<file path="src/rtl/nt_sig_pkg.sv">
// rtl/nt_sig_pkg.sv - shared state encoding, default polynomials/seed and the Galois step function
package nt_sig_pkg;

  typedef enum logic [1:0] {
    IDLE  = 2'd0,
    FLUSH = 2'd1,
    RUN   = 2'd2,
    DONE  = 2'd3
  } state_e;

  localparam logic [15:0] DEF_LFSR_POLY = 16'h002D;
  localparam logic [15:0] DEF_MISR_POLY = 16'h002D;
  localparam logic [15:0] DEF_LFSR_SEED = 16'hACE1;

  // Width-generic Galois shift: callers size-cast the result down to their own register width.
  function automatic logic [63:0] lfsr_step(input logic [63:0] value,
                                            input logic [63:0] poly,
                                            input int          width);
    logic [63:0] mask;
    logic [63:0] nxt;
    mask = (64'd1 << width) - 64'd1;
    nxt  = (value << 1) ^ (value[width-1] ? poly : 64'd0);
    return nxt & mask;
  endfunction

endpackage

</file>
<file path="src/rtl/nt_misr.sv">
// rtl/nt_misr.sv - single-input MISR compacting one response bit per enabled cycle
module nt_misr
  import nt_sig_pkg::*;
#(
  parameter int               SIG_W = 16,
  parameter logic [SIG_W-1:0] POLY  = SIG_W'(DEF_MISR_POLY)
) (
  input  logic             clk_i,
  input  logic             rst_i,
  input  logic             clear,
  input  logic             enable,
  input  logic             din,
  output logic [SIG_W-1:0] sig
);

  logic [SIG_W-1:0] sig_d;

  always_comb begin
    sig_d = SIG_W'(lfsr_step(64'(sig), 64'(POLY), SIG_W)) ^ SIG_W'(din);
  end

  always_ff @(posedge clk_i) begin
    if (rst_i || clear) begin
      sig <= '0;
    end else if (enable) begin
      sig <= sig_d;
    end
  end

endmodule

</file>
<file path="config.mk">
export PLATFORM = ihp-sg13g2
export DESIGN_NAME = nt_misr
export DESIGN_NICKNAME = d
export VERILOG_FILES = /design/src/rtl/nt_sig_pkg.sv /design/src/rtl/nt_misr.sv
export SDC_FILE = /design/constraint.sdc
export NUM_CORES = 1
export LEC_CHECK = 0
export ABC_CLOCK_PERIOD_IN_PS = 800
export BUFFER_PORTS_ARGS = -buffer_cell sg13g2_buf_1
export CAP_MARGIN = 20
export CELL_PAD_IN_SITES_DETAIL_PLACEMENT = 0
export CELL_PAD_IN_SITES_GLOBAL_PLACEMENT = 1
export CORE_MARGIN = 20
export CORE_UTILIZATION = 35
export DETAILED_ROUTE_END_ITERATION = 6
export PLACE_DENSITY = 0.73
export SLEW_MARGIN = 10
export SYNTH_ARGS = -nofsm -noshare
export SYNTH_HDL_FRONTEND = slang
export SYNTH_SLANG_ARGS = --single-unit
</file>
<file path="constraint.sdc">
create_clock -name clk_i -period 0.8 [get_ports clk_i]
set_clock_uncertainty 0.05 [all_clocks]
set_input_delay 0.24 -clock clk_i [delete_from_list [all_inputs] [get_ports clk_i]]
set_output_delay 0.24 -clock clk_i [all_outputs]
set_load 0.01 [all_outputs]
</file>
---- Yosys cells after proc, flatten, opt, wreduce, memory -nomap -nowiden ----
Cells that the tools add are included.
word-level totals
  bits of input ports ..................... 5
  bits in registers ....................... 16
  logic and storage cells ................. 5
operators by class
  bitwise gates (word level) .............. 2
  muxes and demuxes ....................... 1
  reduce and logical (&&, ||, !) cells .... 1
operator list
  kind                          number
  bitwise XOR 16 x 1 -> 16 bit  1
  bitwise XOR 16 x 6 -> 16 bit  1
  2-to-1 mux 6 bit              1
  logical OR 1 bit              1

---- Logic depth before layout (Yosys ltp) ----
Gate-level depths: netlist of the first run.
  depth after elaboration ................. 3
  depth in mapped cells ................... 3

---- Worst setup path before layout of the first run ----
OpenSTA, ideal clock, no wires.
  kind .................................... input to register
  start ................................... input port rst_i
  end ..................................... register sig[11]
  stages on the path ...................... 3
  slack ................................... 0.117 ns
  data arrival time ....................... 0.513 ns
  data required time ...................... 0.629 ns
  cell sequence ........................... or2_1 buf_8 a21oi_2
between the ends
  word-level cells in the longest chain between the ends .. 1
RTL lines
  item                    line           source
  start: declaration      nt_misr.sv:9   input logic rst_i,
  logical OR 1 bit        nt_misr.sv:23  if (rst_i || clear) begin
  end signal: assignment  nt_misr.sv:26  sig <= sig_d;
  end: declaration        nt_misr.sv:13  output logic [SIG_W-1:0] sig
No other way between the ends.
A chain may end at the register's enable or synchronous reset.

---- Worst setup path after layout of the first run ----
  start ................................... register sig[5]
  end ..................................... output port sig[5]
No word-level cell between the ends.

==> summary.md, run 1 <==
| Metric | Value |
|---|---|
| Final hold vios | 0 |
| Clk pin slew, worst setup/hold paths | 0.05 ns |
| R2R cell count | 3 |
| Hold endpoint | sig[0]$_SDFFE_PP0P_ |
| Reg2reg end | sig[3]$_SDFFE_PP0P_ |
| Worst slew margin | 92.7% |
| Die height | 104 um |
| GRT overflow | 0 |
| LEAKAGE | 132 nW |
| Total wire length | 2.46 mm |
| Die footprint | 10,800 sq um |
| Largest registers | sig: 16 flops |
| Area fraction of the dominant cell type after synthesis | 54.4% |
| Pwr Density | 774 nW/um^2 |
| Setup WS pre-CTS | -0.0274 ns |
| Most common cell after layout, fill and taps aside | buf_1 |
| Total GRT Usage | 3.47% |
| Clk sinks | 16 |
| Clock root buffer | buf_2 |
| Max incr delay on CP | 0.21 ns |
| #FFs+latches synth | 16 |
| Outcome | complete, no violations |
| Yosys cell types | 14 |
| Via/cell ratio | 4.65 |
| Largest net degree at the start of global routing | 9 |
| Proportion of layout cells with a drive suffix above 1 | between 40% and 50% |
| Hold Startpoint | din |
| Net switching power | 0.000226 W |
| Clk Latency, worst-skew pair | 0.19 ns |
| Final worst slack | around 0.028 ns |
| Reg power frac | 73.9% |
| Max-fanout violation count | 0 |
| Clock power share | between 20 and 25% |
| Final min period | 0.772 ns |
| Largest area contributor in the netlist | dfrbpq_1 |
| H-tree depth | 2 |
| Achievable frequency | 1300 MHz |
| Max VDD drop | 5.32 mV |
| Crit-path leading delay family | flip-flops |
| Horiz. Die Dim | 104 um |
| Synthesized area | 1440 sq um |
| Pre-antenna DRT Iters | 4 |
| Final period utilization | 96.5% |
| Critical Path Fanout Max | 3 |
| DP HPWL | 1.78 mm |
| Max-slew violations | 0 |
| # IOs | 21 |
| Total number of vias | 605 |
| CP cell instances | buf_8 |
| Max reg flops | 16 |
| CP Data Arrival Time | 0.48 ns |
| Nature of the critical path startpoint | register |
| Crit path kind | reg -> out |
| Setup TNS | 0 ns |
| Reg2reg start | sig[15]$_SDFFE_PP0P_ |
| Antenna Cells | 0 |
| Port Buffers | 20 |
| Vias in the first global route | 582 |
| Hold Buf Count CTS | 0 |
| Clk buf depth | 2 |
| Crit end category | primary output |
| CP Data Required Time | 0.51 ns |
| Total Nets Final | 137 |
| Layout fillers | 228 |
| Internal power | between 0.001 and 0.0015 W |
| CTS tree | built |
| Syn avg cell area | ~17 sq um |
| Layout area overhead | 33.0% |
| First-pass GRT wire length | 3.77 mm |
| RSZ-0062 raised after global routing | true |
| TAP cells | 0 |
| Min-delay worst type | in -> reg |
| Synth warnings | 1 |
| # rows | 16 |
| Worst Hold Depth | 3 |
| Largest Register | sig |
| Final setup fails | 0 |
| CP max stage cell | dfrbpq_2 |
| Power share of the combinational group | 5.7% |
| Core area | between 3000 and 4000 sq um |
| Final ANT Viol Nets | 0 |
| Initial antenna violation count | 0 |
| R2R setup slack | 0.08 ns |
| Gp weighted congestion | 0.482 |
| Sw frac | 15.3% |
| Post-Synthesis Cells | 83 |
| Worst-Margin Slew | 0.183 ns |
| 1st-iter DRT viols | 32 |
| Max-cap violation count | 0 |
| Buffers and inverters on the worst path | 1 |
| Sequential fraction of the synthesis area | between 50% and 60% |
| Commonest non-fill, non-tap cells in the layout | 21 x buf_1, 20 x buf_2, 16 x dfrbpq_2, 16 x tiehi |
| Post-route DRC | 0 |
| Top post-synthesis cells by area | dfrbpq_1 54%, a21oi_2 10%, nand2b_1 7.6%, buf_1 6.0%, nand2_1 6.0% |
| Starting Density | ~37% |
| Mean routed wirelength per cell | 18.9 um |
| Total CTS buffers | 5 |
-- repair_timing --
item,4_1_cts,5_1_grt
hold endpoints to repair,0,0
setup buffers,1,16
setup endpoints to repair,7,16
resized for setup,9,27
-- per-stage QoR --
stage	area (sq um)	cells	power [W]	util, %	hold WS (ns)
after detailed placement	1630	108	0.00118	42.2	0.251
after floorplan	1550	98	0.00116	-	0.229
after global placement	1630	108	0.00118	42.2	0.247
after global routing	1920	130	0.00153	49.6	0.195
after CTS	1700	114	0.00148	44.0	0.205
final	1920	130	0.00148	49.6	0.206
-- layer usage --
metal	share of wire, %	wire length, um	GRT usage, %
Metal4	0.53	13	0
Metal3	39	957	5.11
Metal5	0	0	0
Metal2	61	1490	9.34
-- worst max-delay path by stage --
stage	start	to	slack [ns]	cells past startpoint
floorplan	rst_i	sig[11]$_SDFFE_PP0P_	0.12	3
global placement	enable	sig[11]$_SDFFE_PP0P_	-0.004	4
detailed placement	enable	sig[3]$_SDFFE_PP0P_	-0.03	4
CTS	sig[7]$_SDFFE_PP0P_	sig[7]	0.0002	1
global route	sig[6]$_SDFFE_PP0P_	sig[6]	-0.01	1
finish	sig[5]$_SDFFE_PP0P_	sig[5]	0.03	1
-- power groups by stage --
| stage | Clock [W] | Sequential, W | Combinational, W |
|---|---|---|---|
| after floorplan | 0 | 0.00111 | 0.0000533 |
| after global placement | 0 | 0.00111 | 0.0000727 |
| after CTS | 0.000314 | 0.00109 | 0.0000746 |
| after detailed placement | 0 | 0.00111 | 0.0000735 |
| after global routing | 0.000343 | 0.00109 | 0.0000936 |
| final | 0.000303 | 0.00110 | 0.0000846 |
-- synthesized netlist by cell type --
master and count:
a21oi_2 10, xnor2_1 4, nand2b_1 12, o21ai_1 4, tiehi 1, or2_1 1
buf_8 1, a21oi_1 6, buf_2 2, buf_4 1, nor2_1 1, buf_1 12
dfrbpq_1 16, nand2_1 12
-- cell families (layout without fill, tap and decap cells) --
logic type	after synthesis	count (layout)	synth area share (%)
AND/OR/NAND/NOR	26	26	14.7
AO/OA/AOI/OAI	20	20	16.4
flip-flops	16	16	54.4
buffers and inverters	16	48	9.95
XOR/XNOR	4	4	4.03
other	1	16	0.504
-- layout make-up --
| class | instances | area [sq um] | share of cell area, % |
|---|---|---|---|
| sequential | 16 | 813 | 42.4 |
| clock buffer | 5 | 45.4 | 2.37 |
| multi-input combinational | 50 | 506 | 26.4 |
| tie | 16 | 116 | 6.06 |
| timing repair buffer | 43 | 435 | 22.7 |
No activity file was read; power rests on OpenSTA's default activity.
==> run 2: changes to the inputs <==
--- a/config.mk
+++ b/config.mk
@@ -12,6 +12,7 @@
 export CELL_PAD_IN_SITES_GLOBAL_PLACEMENT = 1
 export CORE_MARGIN = 20
 export CORE_UTILIZATION = 35
+export CTS_BUF_LIST = sg13g2_buf_16
 export DETAILED_ROUTE_END_ITERATION = 6
 export PLACE_DENSITY = 0.73
 export SLEW_MARGIN = 10
==> summary.md, run 2 (same netlist as run 1, synthesis figures left out) <==
| Metric | Value |
|---|---|
| Outcome | complete, no violations |
| DP HPWL | 1.78 mm (unchanged) |
| Starting Density | 37.3% (unchanged) |
| Crit-path leading delay family | flip-flops |
| First-pass GRT wire length | 3.64 mm (-3.6%) |
| Buffers and inverters on the worst path | 1 (unchanged) |
| LEAKAGE | 134 nW (+1.5%) |
| Max VDD drop | 3.09 mV (-42%) |
| 1st-iter DRT viols | 28 (-13%) |
| Total Nets Final | 120 (-12%) |
| Pwr Density | 1270 nW/um^2 (+64%) |
| Final Power | 0.00236 W (+59%) |
| Total CTS buffers | 5 (unchanged) |
| Sw frac | 13.6% (-1.7 points) |
| Final hold vios | 0 (unchanged) |
| Post-route DRC | 0 (unchanged) |
| Layout area overhead | 29.1% |
| # IOs | 21 (unchanged) |
| Pre-antenna DRT Iters | 4 (unchanged) |
| Largest net degree at the start of global routing | 9 (unchanged) |
| CP cell instances | buf_1 |
| Total GRT Usage | 3.25% (-0.21 points) |
| Final worst slack | 0.0395 ns (+0.0111 ns) |
| H-tree depth | 2 (unchanged) |
| Critical Path Fanout Max | 6 (+3) |
| # rows | 16 (unchanged) |
| Power share of the combinational group | 3.1% (-2.6 points) |
| Crit path kind | reg -> out |
| Wire length on Metal2 | 1.27 mm (-15%) |
| Proportion of layout cells with a drive suffix above 1 | 19.5% (-21 points) |
| Commonest non-fill, non-tap cells in the layout | 20 x buf_1, 16 x tiehi, 15 x dfrbpq_1 |
| CTS tree | built |
| Clk buf depth | 2 (unchanged) |
| CP max stage cell | dfrbpq_2 |
| Layout fillers | 237 (+3.9%) |
| Hold Buf Count CTS | 0 (unchanged) |
| Final ANT Viol Nets | 0 (unchanged) |
| Achievable frequency | 1310 MHz (+1.5%) |
| Area post-placement | 1630 sq um (unchanged) |
| CP Data Required Time | 0.51 ns (about the same) |
| Max reg flops | 16 (unchanged) |
| Inst Count DP | 108 (unchanged) |
| Reg power frac | 46.7% (-27 points) |
| Largest registers | sig: 16 flops |
| Total number of vias | 547 (-9.6%) |
| CP Data Arrival Time | 0.47 ns (about the same) |
| Net switching power | 0.000320 W (+41%) |
| Core area | 3860 sq um (unchanged) |
| Port Buffers | 20 (unchanged) |
| Initial antenna violation count | 0 (unchanged) |
| Internal power | 0.00204 W (+62%) |
| Horiz. Die Dim | 104 um (unchanged) |
| Max-cap violation count | 0 (unchanged) |
| Min-delay worst type | reg -> reg |
| Die height | 104 um (unchanged) |
| RSZ-0062 raised after global routing | false |
| Final period utilization | 95.1% (-1.4 points) |
| Nature of the critical path startpoint | register |
| Via/cell ratio | 4.84 (+4.0%) |
| Crit end category | primary output |
| Setup WS pre-CTS | -0.0274 ns (unchanged) |
| Total wire length | 2.20 mm (-11%) |
| Clk Latency, worst-skew pair | 0.13 ns (-0.06 ns) |
| Final min period | 0.761 ns (-0.0111 ns) |
| GRT overflow | 0 (unchanged) |
| Max-slew violations | 0 (unchanged) |
| Clock root buffer | buf_16 |
| Worst slew margin | 92.9% (+0.15 points) |
| Max-fanout violation count | 0 (unchanged) |
| Clk pin slew, worst setup/hold paths | 0.02 ns (-0.03 ns) |
| Final setup fails | 0 (unchanged) |
| Mean routed wirelength per cell | 19.4 um (+2.7%) |
| Vias in the first global route | 575 (-1.2%) |
| TAP cells | 0 (unchanged) |
| Max incr delay on CP | 0.23 ns (+0.02 ns) |
| Worst-Margin Slew | 0.179 ns (-0.00385 ns) |
| Wire length on Metal3 | 924 um (-3.4%) |
| Most common cell after layout, fill and taps aside | buf_1 |
| Largest Register | sig |
| Finished Cell Area | 1860 sq um (-2.9%) |
| Fin cells | 113 (-13%) |
| Gp weighted congestion | 0.482 (unchanged) |
| Clock power share | 50.2% (+30 points) |
| Antenna Cells | 0 (unchanged) |
| Clk sinks | 16 (unchanged) |
| Metal4 wire len | 2 um (-85%) |
| Die footprint | 10,800 sq um (unchanged) |
==> run 2: changes by cell type in the layout (fill, tap and decap cells not counted), sizes merged <==
cell  before  now
buf       48   31
==> run 2: power groups by stage <==
| stage | combinational, W | sequential [W] | clock, W |
|---|---|---|---|
| after floorplan | 0.0000533 | 0.00111 | 0 |
| after global placement | 0.0000727 | 0.00111 | 0 |
| after detailed placement | 0.0000735 | 0.00111 | 0 |
| after CTS | 0.0000737 | 0.00110 | 0.00120 |
| after global routing | 0.0000823 | 0.00110 | 0.00123 |
| final | 0.0000736 | 0.00110 | 0.00118 |
==> run 2: repair_timing <==
| item | in CTS | in global routing |
|---|---|---|
| gates resized for setup | 1 | 0 |
| setup buffers | 0 | 0 |
| setup endpoints to repair | 1 | 0 |
| hold endpoints to repair | 0 | 0 |
==> run 2: worst paths after layout <==
| kind | from | endpoint | slack [ns] | cells after the start |
|---|---|---|---|---|
| setup / recovery | sig[15]$_SDFFE_PP0P_ | sig[15] | 0.04 | 1 |
| setup reg to reg | sig[15]$_SDFFE_PP0P_ | sig[3]$_SDFFE_PP0P_ | 0.20 | 2 |
| hold reg to reg | sig[14]$_SDFFE_PP0P_ | sig[15]$_SDFFE_PP0P_ | 0.25 | 2 |
| hold / removal | sig[14]$_SDFFE_PP0P_ | sig[15]$_SDFFE_PP0P_ | 0.25 | 2 |
==> run 2: stage by stage <==
stage          hold WS (ns)  utilization (%)  TNS [ns]
2_1_floorplan         0.229                -         0
5_1_grt               0.273             48.2         0
6_report              0.253             48.2         0
3_5_place_dp          0.251             42.2    -0.141
3_3_place_gp          0.247             42.2   -0.0128
4_1_cts               0.257             48.2         0
==> run 2: worst register-to-register path, stage by stage (launching register included) <==
cell and delay, ns:
dfrbpq_2 0.22, xnor2_1 0.12, a21oi_1 0.09
==> run 2: layout make-up <==
cell class,instances,area [sq um],area share [%]
Clock buffer,5,227,12.2
Multi-Input combinational cell,50,506,27.2
Sequential cell,16,786,42.2
Tie cell,16,116,6.24
Timing Repair Buffer,26,225,12.1
==> run 2: metal layers <==
metal | up-vias | global-route usage [%] | part of all wire [%]
Metal1 | 316 | - | -
Metal2 | 229 | 8.29 | 58
Metal3 | 2 | 5.15 | 42
Metal4 | 0 | 0 | 0.091
Metal5 | - | 0 | 0
==> run 3: changes to the inputs <==
--- a/config.mk
+++ b/config.mk
@@ -15,6 +15,7 @@
 export CTS_BUF_LIST = sg13g2_buf_16
 export DETAILED_ROUTE_END_ITERATION = 6
 export PLACE_DENSITY = 0.73
+export SETUP_SLACK_MARGIN = 0.05
 export SLEW_MARGIN = 10
 export SYNTH_ARGS = -nofsm -noshare
 export SYNTH_HDL_FRONTEND = slang
==> summary.md, run 3 (same netlist as run 1, synthesis figures left out) <==
| Metric | Value |
|---|---|
| Total Nets Final | 121 (+0.83%) |
| Starting Density | 37.3% (unchanged) |
| Critical Path Fanout Max | 3 (-3) |
| CTS tree | built |
| Antenna Cells | 0 (unchanged) |
| CP Data Arrival Time | 0.44 ns (-0.03 ns) |
| Worst Hold Depth | 2 (unchanged) |
| Mean routed wirelength per cell | 19.4 um (about the same) |
| Die footprint | 10,800 sq um (unchanged) |
| Nature of the critical path startpoint | register |
| GRT overflow | 0 (unchanged) |
| Metal4 Use GR | 0% (unchanged) |
| Reg power frac | 46.7% (about the same) |
| Crit end category | primary output |
| Metal2 Track Usage GR | 8.42% (+0.14 points) |
| Most common cell after layout, fill and taps aside | tiehi |
| Inst Count DP | 108 (unchanged) |
| Worst slew margin | 93.0% (about the same) |
| CP Data Required Time | 0.51 ns (about the same) |
| Outcome | complete, no violations |
| Final Power | 0.00236 W (about the same) |
| TAP cells | 0 (unchanged) |
| LEAKAGE | 134 nW (-0.33%) |
| Largest registers | sig: 16 flops |
| Power share of the combinational group | 3.2% (about the same) |
| Final core occ | 48.9% (+0.75 points) |
| Largest net degree at the start of global routing | 9 (unchanged) |
| Max reg flops | 16 (unchanged) |
| Critical path depth | 1 (unchanged) |
| Max incr delay on CP | 0.20 ns (-0.03 ns) |
| DP HPWL | 1.78 mm (unchanged) |
| Hold_ws | 0.253 ns (-0.0000680 ns) |
| Clock root buffer | buf_16 |
| Crit-path leading delay family | flip-flops |
| # IOs | 21 (unchanged) |
| Final hold vios | 0 (unchanged) |
| Clock power share | 50.1% (about the same) |
| Proportion of layout cells with a drive suffix above 1 | 29.8% (+10 points) |
| RSZ-0062 raised after global routing | true |
| Total number of vias | 544 (-0.55%) |
| Max-fanout violation count | 0 (unchanged) |
| Pwr Density | 1250 nW/um^2 (-1.5%) |
| Final period utilization | 90.9% (-4.2 points) |
| Max-slew violations | 0 (unchanged) |
| Internal power | 0.00204 W (about the same) |
| Largest Register | sig |
| Metal3 GRT Util | 5.11% (-0.034 points) |
| Buffers and inverters on the worst path | 1 (unchanged) |
| Initial antenna violation count | 0 (unchanged) |
| Clk Latency, worst-skew pair | 0.13 ns (about the same) |
| Max-cap violation count | 0 (unchanged) |
| First-pass GRT wire length | 3.65 mm (+0.39%) |
| CP cell instances | buf_2 |
| Via/cell ratio | 4.77 (-1.4%) |
| Crit path kind | reg -> out |
| Sw frac | 13.5% (-0.063 points) |
| Net switching power | 0.000319 W (-0.44%) |
| Worst-Margin Slew | 0.177 ns (-0.00226 ns) |
| Core area | 3860 sq um (unchanged) |
| Hold Buf Count CTS | 0 (unchanged) |
| Final min period | 0.727 ns (-0.0333 ns) |
| Gp weighted congestion | 0.482 (unchanged) |
| Total GRT Usage | 3.27% (+0.019 points) |
| Clk pin slew, worst setup/hold paths | 0.02 ns (about the same) |
| R2R cell count | 3 (+1) |
| Achievable frequency | 1380 MHz (+4.6%) |
| Post-route DRC | 0 (unchanged) |
| Final ANT Viol Nets | 0 (unchanged) |
| Min-delay worst type | reg -> reg |
| Port Buffers | 20 (unchanged) |
| Horiz. Die Dim | 104 um (unchanged) |
| Max VDD drop | 3.08 mV (-0.12%) |
| Vias in the first global route | 576 (+0.17%) |
| H-tree depth | 2 (unchanged) |
| Layout area overhead | 31.1% |
| Die height | 104 um (unchanged) |
| Layout fillers | 233 (-1.7%) |
| Clk buf depth | 2 (unchanged) |
| Clk sinks | 16 (unchanged) |
| Final setup fails | 0 (unchanged) |
| 1st-iter DRT viols | 26 (-7.1%) |
| Gr busiest metal | Metal2 |
| Pre-antenna DRT Iters | 4 (unchanged) |
| # rows | 16 (unchanged) |
| Total wire length | 2.21 mm (+0.82%) |
| Fin cells | 114 (+0.88%) |
| CP max stage cell | dfrbpq_1 |
| Commonest non-fill, non-tap cells in the layout | 16 x tiehi, 13 x buf_2, 13 x dfrbpq_1 |
| Total CTS buffers | 5 (unchanged) |
==> run 3: cell types whose count changed in the layout (fill, tap and decap cells not counted), sizes merged <==
cell	delta
buf	+1
==> run 3: power groups by stage <==
stage / clock network [W] / logic (W) / registers [W]
after floorplan: 0 / 0.0000533 / 0.00111
after global routing: 0.00123 / 0.0000835 / 0.00110
after detailed placement: 0 / 0.0000735 / 0.00111
after global placement: 0 / 0.0000727 / 0.00111
after CTS: 0.00120 / 0.0000737 / 0.00110
final: 0.00118 / 0.0000748 / 0.00110
==> run 3: worst paths after layout <==
| kind | startpoint | to | slack [ns] |
|---|---|---|---|
| setup reg to reg | sig[15]$_SDFFE_PP0P_ | sig[3]$_SDFFE_PP0P_ | 0.14 |
| hold reg to reg | sig[14]$_SDFFE_PP0P_ | sig[15]$_SDFFE_PP0P_ | 0.25 |
| hold / removal | sig[14]$_SDFFE_PP0P_ | sig[15]$_SDFFE_PP0P_ | 0.25 |
| setup / recovery | sig[4]$_SDFFE_PP0P_ | sig[4] | 0.07 |
==> run 3: through the flow <==
stage                     instance area [sq um]  setup TNS [ns]  setup slack (ns)
after detailed placement                   1630          -0.141           -0.0274
after global routing                       1890               0            0.0361
after global placement                     1630         -0.0128          -0.00360
after CTS                                  1870               0            0.0506
final                                      1890               0            0.0728
after floorplan                            1550               0             0.117
==> run 3: timing repair <==
item	CTS	global route
setup buffers	1	0
gates resized for setup	2	10
endpoints found under the setup margin	1	8
==> run 3: area by class of cell <==
cell class | instances | area, sq um | area share (%)
sequential | 16 | 789 | 41.8
multi-input combinational | 50 | 506 | 26.8
timing repair buffer | 27 | 250 | 13.3
clock buffer | 5 | 227 | 12.0
tie | 16 | 116 | 6.15
==> run 3: worst min-delay path, cell delays in order, from the launching register on <==
cell	delay (ns)
dfrbpq_1	0.18
nand2_1	0.04
a21oi_1	0.05
==> run 3: layer usage <==
metal | vias up | wire [um]
Metal5 | - | 0
Metal4 | 0 | 15
Metal3 | 2 | 907
Metal2 | 224 | 1290
Metal1 | 318 | -
